===== src/rtl/frame_buffer_wr_arbiter.sv =====
// -----------------------------------------------------------------------------
// frame_buffer_wr_arbiter
//
// Owns the single write port of the frame-buffer/tile BRAM and shares it
// between CPU MMIO pixel writes (one-entry pending buffer) and a hardware
// fill engine (screen clear / rectangle fill). When both sources want the
// port in the same cycle, the grant strictly alternates.
//
// Ports
//   clk, reset              system clock, asynchronous active-high reset
//   cpu_wr/addr/data        1-cycle CPU write strobe and payload
//   cpu_ready               1 = pending buffer empty, cpu_wr will be taken
//   fill_start/abort        1-cycle fill control pulses
//   fill_base/len/data      fill parameters, sampled on an accepted start
//   fill_busy               1 while the fill engine is in FILL
//   fill_done               1-cycle pulse after the last fill word is issued
//   we/addr_w/din           registered BRAM write port
// -----------------------------------------------------------------------------
module frame_buffer_wr_arbiter #(
    parameter int DATA_WIDTH = 8,
    parameter int ADDR_WIDTH = 12
) (
    input  logic                  clk,
    input  logic                  reset,
    input  logic                  cpu_wr,
    input  logic [ADDR_WIDTH-1:0] cpu_addr,
    input  logic [DATA_WIDTH-1:0] cpu_data,
    output logic                  cpu_ready,
    input  logic                  fill_start,
    input  logic                  fill_abort,
    input  logic [ADDR_WIDTH-1:0] fill_base,
    input  logic [ADDR_WIDTH:0]   fill_len,
    input  logic [DATA_WIDTH-1:0] fill_data,
    output logic                  fill_busy,
    output logic                  fill_done,
    output logic                  we,
    output logic [ADDR_WIDTH-1:0] addr_w,
    output logic [DATA_WIDTH-1:0] din
);

    typedef enum logic {ST_IDLE, ST_FILL} state_t;

    state_t                  state, state_nx;

    logic                    cpu_pend;
    logic [ADDR_WIDTH-1:0]   cpu_addr_q;
    logic [DATA_WIDTH-1:0]   cpu_data_q;

    logic [ADDR_WIDTH-1:0]   fill_ptr;
    logic [ADDR_WIDTH:0]     fill_rem;
    logic [DATA_WIDTH-1:0]   fill_val;

    // 1 = the most recent grant went to the fill engine.
    logic                    last_grant_fill;

    logic                    fill_req;
    logic                    grant_cpu;
    logic                    grant_fill;
    logic                    fill_accept;
    logic                    fill_noop;
    logic                    fill_last;

    assign cpu_ready   = ~cpu_pend;
    assign fill_accept = (state == ST_IDLE) && fill_start && (fill_len != '0);
    assign fill_noop   = (state == ST_IDLE) && fill_start && (fill_len == '0);
    assign fill_last   = (fill_rem == (ADDR_WIDTH+1)'(1));

    // ---------------------------------------------------------------- FSM: state register
    always_ff @(posedge clk or posedge reset) begin
        if (reset) begin
            state <= ST_IDLE;
        end else begin
            // NOTE: sequential state uses non-blocking assignments so every
            // register samples the pre-edge values, independent of block order.
            state <= state_nx;
        end
    end

    // ---------------------------------------------------------------- FSM: next state
    always_comb begin
        // NOTE: default assignment first so no path leaves state_nx unassigned
        // (which would infer a latch).
        state_nx = state;
        case (state)
            ST_IDLE: if (fill_accept) state_nx = ST_FILL;
            ST_FILL: begin
                if (fill_abort)                   state_nx = ST_IDLE;
                else if (grant_fill && fill_last) state_nx = ST_IDLE;
            end
            default: state_nx = ST_IDLE;
        endcase
    end

    // ---------------------------------------------------------------- FSM: outputs
    always_comb begin
        fill_busy = (state == ST_FILL);
        // An abort cycle issues no fill word.
        fill_req  = (state == ST_FILL) && !fill_abort;
    end

    // ---------------------------------------------------------------- arbitration
    // Under contention the source that did not win last time gets the port.
    always_comb begin
        grant_cpu  = cpu_pend && (!fill_req || last_grant_fill);
        grant_fill = fill_req && (!cpu_pend || !last_grant_fill);
    end

    // ---------------------------------------------------------------- datapath
    always_ff @(posedge clk or posedge reset) begin
        if (reset) begin
            cpu_pend        <= 1'b0;
            cpu_addr_q      <= '0;
            cpu_data_q      <= '0;
            fill_ptr        <= '0;
            fill_rem        <= '0;
            fill_val        <= '0;
            fill_done       <= 1'b0;
            last_grant_fill <= 1'b1;
            we              <= 1'b0;
            addr_w          <= '0;
            din             <= '0;
        end else begin
            // Pending buffer: freed on grant; a new strobe is only taken when
            // empty, so a grant and a capture never coincide.
            if (grant_cpu) begin
                cpu_pend <= 1'b0;
            end else if (cpu_wr && !cpu_pend) begin
                cpu_pend   <= 1'b1;
                cpu_addr_q <= cpu_addr;
                cpu_data_q <= cpu_data;
            end

            if (fill_accept) begin
                fill_ptr <= fill_base;
                fill_rem <= fill_len;
                fill_val <= fill_data;
            end else if (grant_fill) begin
                fill_ptr <= fill_ptr + ADDR_WIDTH'(1);   // wraps at top of buffer
                fill_rem <= fill_rem - (ADDR_WIDTH+1)'(1);
            end

            fill_done <= fill_noop || (grant_fill && fill_last);

            if (grant_cpu)       last_grant_fill <= 1'b0;
            else if (grant_fill) last_grant_fill <= 1'b1;

            // Address/data hold their previous values when nothing is granted.
            we <= grant_cpu || grant_fill;
            if (grant_cpu) begin
                addr_w <= cpu_addr_q;
                din    <= cpu_data_q;
            end else if (grant_fill) begin
                addr_w <= fill_ptr;
                din    <= fill_val;
            end
        end
    end

endmodule


===== config.mk =====
export PLATFORM = ihp-sg13g2
export DESIGN_NAME = frame_buffer_wr_arbiter
export DESIGN_NICKNAME = d
export VERILOG_FILES = /design/src/rtl/frame_buffer_wr_arbiter.sv
export SDC_FILE = /design/constraint.sdc
export NUM_CORES = 1
export LEC_CHECK = 0
export ABC_AREA = 1
export BUFFER_PORTS_ARGS = -buffer_cell sg13g2_buf_2
export CELL_PAD_IN_SITES_DETAIL_PLACEMENT = 0
export CELL_PAD_IN_SITES_GLOBAL_PLACEMENT = 1
export CORE_MARGIN = 20
export CORE_UTILIZATION = 47
export DETAILED_ROUTE_END_ITERATION = 12
export PLACE_DENSITY = 0.95
export SYNTH_ARGS = -nofsm -noshare
export SYNTH_HDL_FRONTEND = slang
export SYNTH_SLANG_ARGS = --single-unit

===== constraint.sdc =====
create_clock -name clk -period 3.25 [get_ports clk]
set_input_delay 0.4875 -clock clk [delete_from_list [all_inputs] [get_ports clk]]
set_output_delay 0.4875 -clock clk [all_outputs]
set_load 0.01 [all_outputs]

==> flow_summary.toml, run 1 <==
[synth]
synthTopCellsByCount = "dfrbpq_1, nand2_1, nand3_1"
synth-seq-cells = 78
syn-cell-area_um2 = 6673
ys.flop_type = "dfrbpq_1"
synth_cells = 384
synth.net_count = 442
synth-seq-area-share_pct = 57.26
avgSynthCellArea_um2 = 17.38
synth.largest_area_cell = "dfrbpq_1"
synth_top_area_share_pct = 57.26
ys_warn_count = 1
synth.area.top_cells = "dfrbpq_1, nand2_1, nand3_1"
netlist-cell-type-count = 27

[detailed_routing]
drt-vias-per-instance = 5.932
drc = 0
finalWirelength_mm = 13.00
drt_iter0_markers = 130
num_vias = 2972
avgRoutedWirePerCell_um = 25.96
ant_nets = 0
dr.pass1.iters = 4

[layout]
final_area_um2 = 7909
finalNetCount = 559
antenna_cells = 0
drive_gt1_share_pct = 21.36
seqCellArea_um2 = 3821
multiInputGateArea_um2 = 2571
syn_to_final_growth_pct = 18.52
num-fill-cells = 722

[placed_design]
hpwl_mm = 10.40
io_buffers = 81
place_congestion = 0.5198
place_area_um2 = 7506

[grt]
grt_pass1_vias = 3177
grt_max_degree = 17
antenna_found_initial = 0
grt_pass1_wl_mm = 20.71
grt-ovfl-total = 0
grt_usage_pct = 7.185

[timing]
fin_crit_sh_pct = 57.06
drv_slew = 0
holdWs_ps = 290.1
fmax_mhz = 539.2
rsz0062_at_grt = "no"
fin_crit_ps = 1854
hold_viol = 0
fanout_violations = 1
finalSetupTns_ps = 0
relSlewSlack_pct = 83.69
finalSetupViolCount = 0
fin_skew_ps = 5.881
tightest_slew_ps = 409.0

[floorplanning]
core_area_um2 = 13440
io_pins = 82
std_cell_rows = 30
start_util_pct = 49.64
dieArea_um2 = 25330
well_tap_count = 0
die_h_um = 159.2
dieWidth_um = 159.2

[clock_tree]
tritoncts = "done"
cts_setup_buffers = 0
cts-root-buf = "buf_4"
cts_hold_buf = 0
cts_buffers = 17
clock_latency_ps = 330
clkTransAtPathRegs_ps = 30
h-tree-depth = 4
clock-sinks = 78
cts_resized = 0
clockBufferDepth = 2

[worst_setup_path]
cp_data_required_time_ps = 3460
cp_max_fo = 8
regToRegStartpoint = "cpu_pend$_DFFE_PP0P_"
crit_family = "buffers and inverters"
cpMaxStageDelayCell = "o21ai_1"
arrival_ps = 2060
criticalPathCategory = "reg -> reg"
cp_slowest_stage_delay_ps = 370
cp-end-kind = "flop"
cp.depth = 8
path_cells = "inv_1, o21ai_1, inv_1, nor2_1, buf_1, buf_1, nand2_1, nand3_1"
startpoint_type = "flop"
r2r.worst_path.cells = 8
crit_buf_inv = 4
startpoint = "cpu_pend$_DFFE_PP0P_"

[status]
status = "finished, violations left"
violations = "fanout limit"

[min_path]
worstHoldPathCells = 2
hp-class = "reg -> reg"
min_from = "fill_rem[8]$_DFFE_PP0P_"

[pwr]
p_leak_nw = 393.9
ir_drop_mv = 15.72
power.density_nw_per_um2 = 367.7

[run]
cap_violations = 0
state kept, by name, indices dropped and copies added (netlist names):
register,cells
fill_busy,1
we,1
cpu_pend,1
fill_done,1
fill_val,8
fill_ptr,12
cpu_addr_q,12
last_grant_fill,1
fill_rem,13
addr_w,12
cpu_data_q,8
din,8
per-stage QoR:
step,total power [mW],instances,util [%],worst slack [ps]
floorplan,2.090,384,-,1200
global placement,2.292,482,55.83,1344
detailed placement,2.307,482,55.83,1276
CTS,2.928,501,58.83,1417
global route,3.041,501,58.83,1237
finish,2.909,501,58.83,1396
cells by family after synthesis:
family / Yosys count / share of synthesized area, %
flops: 78 / 57.26
buf+inv: 41 / 4.214
compound gates: 36 / 5.217
simple gates: 198 / 25.04
xor+xnor: 3 / 0.6526
mux: 28 / 7.613
cell type report:
class / count / share of cell area, %
multi-input combinational: 265 / 32.51
clock buffer: 17 / 4.955
sequential: 78 / 48.31
timing repair buffer: 115 / 12.41
inverter: 24 / 1.675
clock inverter: 2 / 0.1376
final timing paths:
check	endpoint	slack (ps)
max	addr_w[9]$_DFFE_PP0P_	1400
min	fill_rem[8]$_DFFE_PP0P_	290
max reg2reg	addr_w[9]$_DFFE_PP0P_	1400
min reg2reg	fill_rem[8]$_DFFE_PP0P_	290
max in group asynchronous	addr_w[1]$_DFFE_PP0P_	1920
min in group asynchronous	fill_done$_DFF_PP0_	530
layer usage:
layer	track usage [%]	wire length, um	vias to the layer above
Metal1	-	-	1584
Metal2	18.28	7081	1327
Metal3	11.28	5572	61
Metal4	0	349	0
Metal5	0	0	-
tightest hold or removal path, delay by kind of cell, from the launching register on:
family | cells | cell delay (ps)
simple gates | 2 | 80
flops | 1 | 170
where the power goes:
group | internal, mW | switching, mW | total, mW
registers | 1.66 | 0.129 | 1.79
clock network | 0.372 | 0.244 | 0.617
logic | 0.243 | 0.263 | 0.506
cells in the final DEF (no fill, tap or decap), types with 4 or more instances in the layout:
| cell type | instances |
|---|---|
| nand2_1 | 78 |
| buf_2 | 81 |
| o21ai_1 | 15 |
| nor2_1 | 24 |
| a21oi_1 | 12 |
| dfrbpq_1 | 78 |
| inv_1 | 25 |
| mux2_1 | 28 |
| nand3b_1 | 4 |
| a22oi_1 | 6 |
| nand3_1 | 61 |
| buf_1 | 34 |
| buf_8 | 16 |
| nor3_1 | 4 |
| nand2b_1 | 8 |
Power figures use the tool's default switching activity.
==> run 2, diff against run 1 <==
--- a/config.mk
+++ b/config.mk
@@ -10,9 +10,9 @@
 export CELL_PAD_IN_SITES_DETAIL_PLACEMENT = 0
 export CELL_PAD_IN_SITES_GLOBAL_PLACEMENT = 1
 export CORE_MARGIN = 20
-export CORE_UTILIZATION = 47
+export CORE_UTILIZATION = 39
 export DETAILED_ROUTE_END_ITERATION = 12
-export PLACE_DENSITY = 0.95
+export PLACE_DENSITY = 0.88
 export SYNTH_ARGS = -nofsm -noshare
 export SYNTH_HDL_FRONTEND = slang
 export SYNTH_SLANG_ARGS = --single-unit
==> constraint.sdc (replaced) <==
create_clock -name clk -period 1.7 [get_ports clk]
set_input_delay 0.255 -clock clk [delete_from_list [all_inputs] [get_ports clk]]
set_output_delay 0.255 -clock clk [all_outputs]
set_load 0.01 [all_outputs]
==> run 2 against run 1 <==
Net effect: the flow still finishes with violations (fanout limit); critical path type unchanged; sequential power rose by 90%; non-clock buffer count rose by 8; combinational power rose by 97%; largest power group unchanged; hold slack got worse by 170 ps; cell area rose by 0.78%; sequential share of layout area fell by 0.37 points.
==> flow_summary.toml, run 2 (synthesis gave the netlist of run 1 again) <==
[status]
status = "finished, violations left"
violations = "fanout limit"

[pwr]
p_int_mw = 4.346
clockPowerShare_pct = 21.2
power_mw = 5.581
p_seq_share_pct = 61.0
switching_share_pct = 22.11
ir_drop_mv = 16.09
power.density_nw_per_um2 = 700.1
p_leak_nw = 565.0
p_comb_share_pct = 17.9
p_switching_mw = 1.234

[worst_setup_path]
crit_family = "simple AND/OR/NAND/NOR gates"
cp_data_required_time_ps = 1900
cp_slowest_stage_delay_ps = 270
crit_buf_inv = 0
cp_common_cell = "nand3_1"
criticalPathCategory = "reg -> reg"
path_cells = "nand2_2, nor3_2, nand4_1, nor3_2, nand3_1, nand3_1, nand3_1"
startpoint_type = "flop"
cpMaxStageDelayCell = "nand4_1"
cp-end-kind = "flop"
arrival_ps = 1590
cp_max_fo = 5

[layout]
multiInputGateArea_um2 = 2571
drive_gt1_share_pct = 21.41
seqCellArea_um2 = 3821
final_cell_mix = "buf_2, nand2_1, dfrbpq_1, nand3_1, buf_1"
antenna_cells = 0
num-fill-cells = 951
finalNetCount = 567
final_common_cell = "buf_2"
top_register = "fill_rem"
syn_to_final_growth_pct = 19.44
largest_reg_flops = 13

[detailed_routing]
drc = 0
dr.pass1.iters = 4
drt_iter0_markers = 140
finalWirelength_mm = 13.87
drt-vias-per-instance = 5.917
num_vias = 3012
avgRoutedWirePerCell_um = 27.25
ant_nets = 0

[timing]
tightest_slew_ps = 349.2
finalSetupTns_ps = 0
fin_skew_ps = 7.440
fin_crit_ps = 1382
finalWorstSetupSlack_ps = 318.0
fanout_violations = 1
fmax_mhz = 723.6
finalSetupViolCount = 0
drv_slew = 0
relSlewSlack_pct = 86.07
fin_crit_sh_pct = 81.30
hold_viol = 0
rsz0062_at_grt = "no"

[clock_tree]
cts_setup_buffers = 0
h-tree-depth = 4
clock-sinks = 78
clkTransAtPathRegs_ps = 40
cts-root-buf = "buf_4"
clockBufferDepth = 2
cts_resized = 0
cts_hold_buf = 0
tritoncts = "done"
cts_buffers = 17
clock_latency_ps = 330

[floorplanning]
start_util_pct = 40.98
std_cell_rows = 33
core_area_um2 = 16290
dieArea_um2 = 29180
well_tap_count = 0
dieWidth_um = 170.8
die_h_um = 170.8
io_pins = 82

[grt]
grt_usage_pct = 6.623
grt-ovfl-total = 0
grt_pass1_wl_mm = 21.56
grt_max_degree = 17
grt_pass1_vias = 3353
antenna_found_initial = 0

[placed_design]
place_congestion = 0.5183
io_buffers = 81
post-place-ws_ps = 185.6
hpwl_mm = 10.98

[run]
cap_violations = 0

[min_path]
hp-class = "in -> reg"
run 2: cell types whose count changed in the layout (fill, tap and decap cells not counted), sizes merged:
cell / previous run / this run
buf: 132 / 140
run 2: final timing paths:
check,end,cells after the start,slack [ps],from
min in group asynchronous,cpu_addr_q[4]$_DFFE_PP0P_,2,190,reset
max,fill_ptr[10]$_DFFE_PP0P_,7,320,fill_ptr[0]$_DFFE_PP0P_
min reg2reg,fill_rem[8]$_DFFE_PP0P_,2,300,fill_rem[8]$_DFFE_PP0P_
max in group asynchronous,fill_rem[8]$_DFFE_PP0P_,4,980,reset
min,fill_ptr[2]$_DFFE_PP0P_,3,120,fill_base[2]
max reg2reg,fill_ptr[10]$_DFFE_PP0P_,7,320,fill_ptr[0]$_DFFE_PP0P_
run 2: final cells by class:
cell class                      count  share of cell area [%]
Multi-Input combinational cell    265                   32.26
Clock buffer                       17                   4.917
Inverter                           24                   1.685
Timing Repair Buffer              123                   13.07
Clock inverter                      2                  0.1366
Sequential cell                    78                   47.94
run 2: stage by stage:
stage,cells,util [%],instance area (um2),hold WS (ps)
2_1_floorplan,384,-,6675,265.4
3_3_place_gp,490,46.47,7568,287.2
4_1_cts,509,48.94,7971,100.3
3_5_place_dp,490,46.47,7568,295.5
5_1_grt,509,48.94,7971,81.50
6_report,509,48.94,7971,115.6
run 2: power by group through the flow:
stage	combinational (mW)	sequential [mW]	clock (mW)
2_1_floorplan	0.595	3.40	0
3_3_place_gp	0.981	3.42	0
3_5_place_dp	1.00	3.43	0
4_1_cts	1.01	3.41	1.21
5_1_grt	1.11	3.45	1.27
6_report	0.996	3.40	1.18
run 2: routing by layer:
| layer | global-route usage (%) | vias to the layer above | routed length (um) |
|---|---|---|---|
| Metal5 | 0 | - | 0 |
| Metal4 | 0.09453 | 0 | 164 |
| Metal3 | 11.48 | 24 | 6611 |
| Metal2 | 15.33 | 1383 | 7096 |
| Metal1 | - | 1605 | - |
run 2: worst min-delay path: cells and delay by family:
family	cells	cell delay, ps
buf+inv	1	50
compound gates	1	40
simple gates	1	30
==> run 3, diff against run 2 <==
--- a/config.mk
+++ b/config.mk
@@ -10,9 +10,9 @@
 export CELL_PAD_IN_SITES_DETAIL_PLACEMENT = 0
 export CELL_PAD_IN_SITES_GLOBAL_PLACEMENT = 1
 export CORE_MARGIN = 20
-export CORE_UTILIZATION = 39
+export CORE_UTILIZATION = 44
 export DETAILED_ROUTE_END_ITERATION = 12
-export PLACE_DENSITY = 0.88
+export PLACE_DENSITY = 0.93
 export SYNTH_ARGS = -nofsm -noshare
 export SYNTH_HDL_FRONTEND = slang
 export SYNTH_SLANG_ARGS = --single-unit
==> constraint.sdc (replaced) <==
create_clock -name clk -period 1.3 [get_ports clk]
set_input_delay 0.195 -clock clk [delete_from_list [all_inputs] [get_ports clk]]
set_output_delay 0.195 -clock clk [all_outputs]
set_load 0.01 [all_outputs]
==> run 3 against run 2 <==
Net effect: the flow still finishes with violations (fanout limit); via count rose by 5.0%; non-clock buffer count rose by 11; critical path depth rose by 1; global-route usage rose by 0.67 points; sequential cell count did not move; worst setup slack got worse by 240 ps; sequential power rose by 31%; critical endpoint is now fill_ptr[11]$_DFFE_PP0P_; largest cell class unchanged.
==> flow_summary.toml, run 3 (synthesis gave the netlist of run 1 again) <==
[layout]
final_common_cell = "buf_2"
syn_to_final_growth_pct = 22.73
seqCellArea_um2 = 3823
drive_gt1_share_pct = 24.23
final_area_um2 = 8190
final_core_util_pct = 56.88
num-fill-cells = 785
multiInputGateArea_um2 = 2575
antenna_cells = 0
largest_reg_flops = 13
finalNetCount = 578
final_cell_mix = "buf_2, nand2_1, dfrbpq_1, nand3_1, buf_1"
top_register = "fill_rem"

[grt]
grt_max_degree = 17
antenna_found_initial = 0
grt_pass1_vias = 3262
grt-ovfl-total = 0
grt_pass1_wl_mm = 21.61
grt_usage_pct = 7.291

[clock_tree]
tritoncts = "done"
clock-sinks = 78
cts-root-buf = "buf_4"
cts_buffers = 17
h-tree-depth = 4
clock_latency_ps = 330
clkTransAtPathRegs_ps = 30
clockBufferDepth = 2

[floorplanning]
dieWidth_um = 163.2
well_tap_count = 0
std_cell_rows = 31
dieArea_um2 = 26620
start_util_pct = 46.35
io_pins = 82
die_h_um = 163.2
core_area_um2 = 14400

[worst_setup_path]
cp-end-kind = "flop"
r2r.worst_path.cells = 8
arrival_ps = 1440
r2r_end = "fill_ptr[11]$_DFFE_PP0P_"
regToRegStartpoint = "fill_ptr[1]$_DFFE_PP0P_"
crit_end = "fill_ptr[11]$_DFFE_PP0P_"
startpoint_type = "flop"
cp_max_fo = 5
criticalPathCategory = "reg -> reg"
rrSetupSlack_ps = 80
cp_data_required_time_ps = 1510
startpoint = "fill_ptr[1]$_DFFE_PP0P_"

[pwr]
power.density_nw_per_um2 = 899.5
ir_drop_mv = 20.12
p_leak_nw = 438.5

[detailed_routing]
finalWirelength_mm = 14.02
ant_nets = 0
drt-vias-per-instance = 6.081
avgRoutedWirePerCell_um = 26.96
num_vias = 3162
dr.pass1.iters = 4
drt_iter0_markers = 176
drc = 0

[timing]
fmax_mhz = 817.0
fanout_violations = 1
relSlewSlack_pct = 87.05
fin_crit_ps = 1224
fin_crit_sh_pct = 94.16
fin_skew_ps = 4.970
holdWs_ps = 37.54
finalSetupViolCount = 0
hold_viol = 0
drv_slew = 0
tightest_slew_ps = 324.8

[placed_design]
hpwl_mm = 11.17
place_area_um2 = 7764
io_buffers = 81
place_congestion = 0.5133

[status]
status = "finished, violations left"
violations = "fanout limit"

[min_path]
hp-class = "in -> reg"

[run]
cap_violations = 0
run 3: worst min-delay path by stage:
stage	startpoint	endpoint	depth (start not counted)
after global placement	fill_rem[8]$_DFFE_PP0P_	fill_rem[8]$_DFFE_PP0P_	2
after detailed placement	fill_rem[8]$_DFFE_PP0P_	fill_rem[8]$_DFFE_PP0P_	2
final	fill_base[0]	fill_ptr[0]$_DFFE_PP0P_	3
after global routing	cpu_addr[7]	cpu_addr_q[7]$_DFFE_PP0P_	2
after CTS	fill_base[0]	fill_ptr[0]$_DFFE_PP0P_	3
after floorplan	fill_rem[8]$_DFFE_PP0P_	fill_rem[8]$_DFFE_PP0P_	2
run 3: power breakdown:
group | internal [mW] | switching [mW] | total, mW
logic | 0.672 | 0.705 | 1.38
clock network | 0.931 | 0.609 | 1.54
registers | 4.14 | 0.307 | 4.45
total | 5.75 | 1.62 | 7.37
run 3: critical path, stage by stage (launching register included):
cell	delay (ps)
dfrbpq_1	210
nand2_2	90
nor3_2	120
nand4_1	170
nor3_2	190
nand3_1	160
nand2b_2	50
nand3_1	70
nand2_1	50
run 3: area by class of cell:
cell class              count  share of cell area, %
multi-input cells         265                  31.44
flip-flops and latches     78                  46.68
repair buffers            134                  15.33
inverters                  24                  1.639
clock inverters             2                 0.1329
clock buffers              17                  4.785
run 3: routing by layer:
layer | wire length, um | GRT usage, % | vias up
Metal1 | - | - | 1635
Metal4 | 495 | 0.08615 | 0
Metal3 | 6108 | 11.44 | 74
Metal2 | 7417 | 18.47 | 1453
Metal5 | 0 | 0 | -
run 3: through the flow:
step           instances  total power [mW]  setup slack [ps]  TNS [ps]
3_5_place_dp         499             5.863             17.68         0
2_1_floorplan        384             5.217             192.2         0
4_1_cts              518             7.415             70.65         0
3_3_place_gp         499             5.807             12.84         0
5_1_grt              520             7.700            -4.144    -7.050
6_report             520             7.367             75.97         0
run 3: repair_timing:
item | CTS | global route
resized for setup | 0 | 4
hold buffers | 0 | 0
endpoints found under the setup margin | 0 | 9
setup buffers | 0 | 2
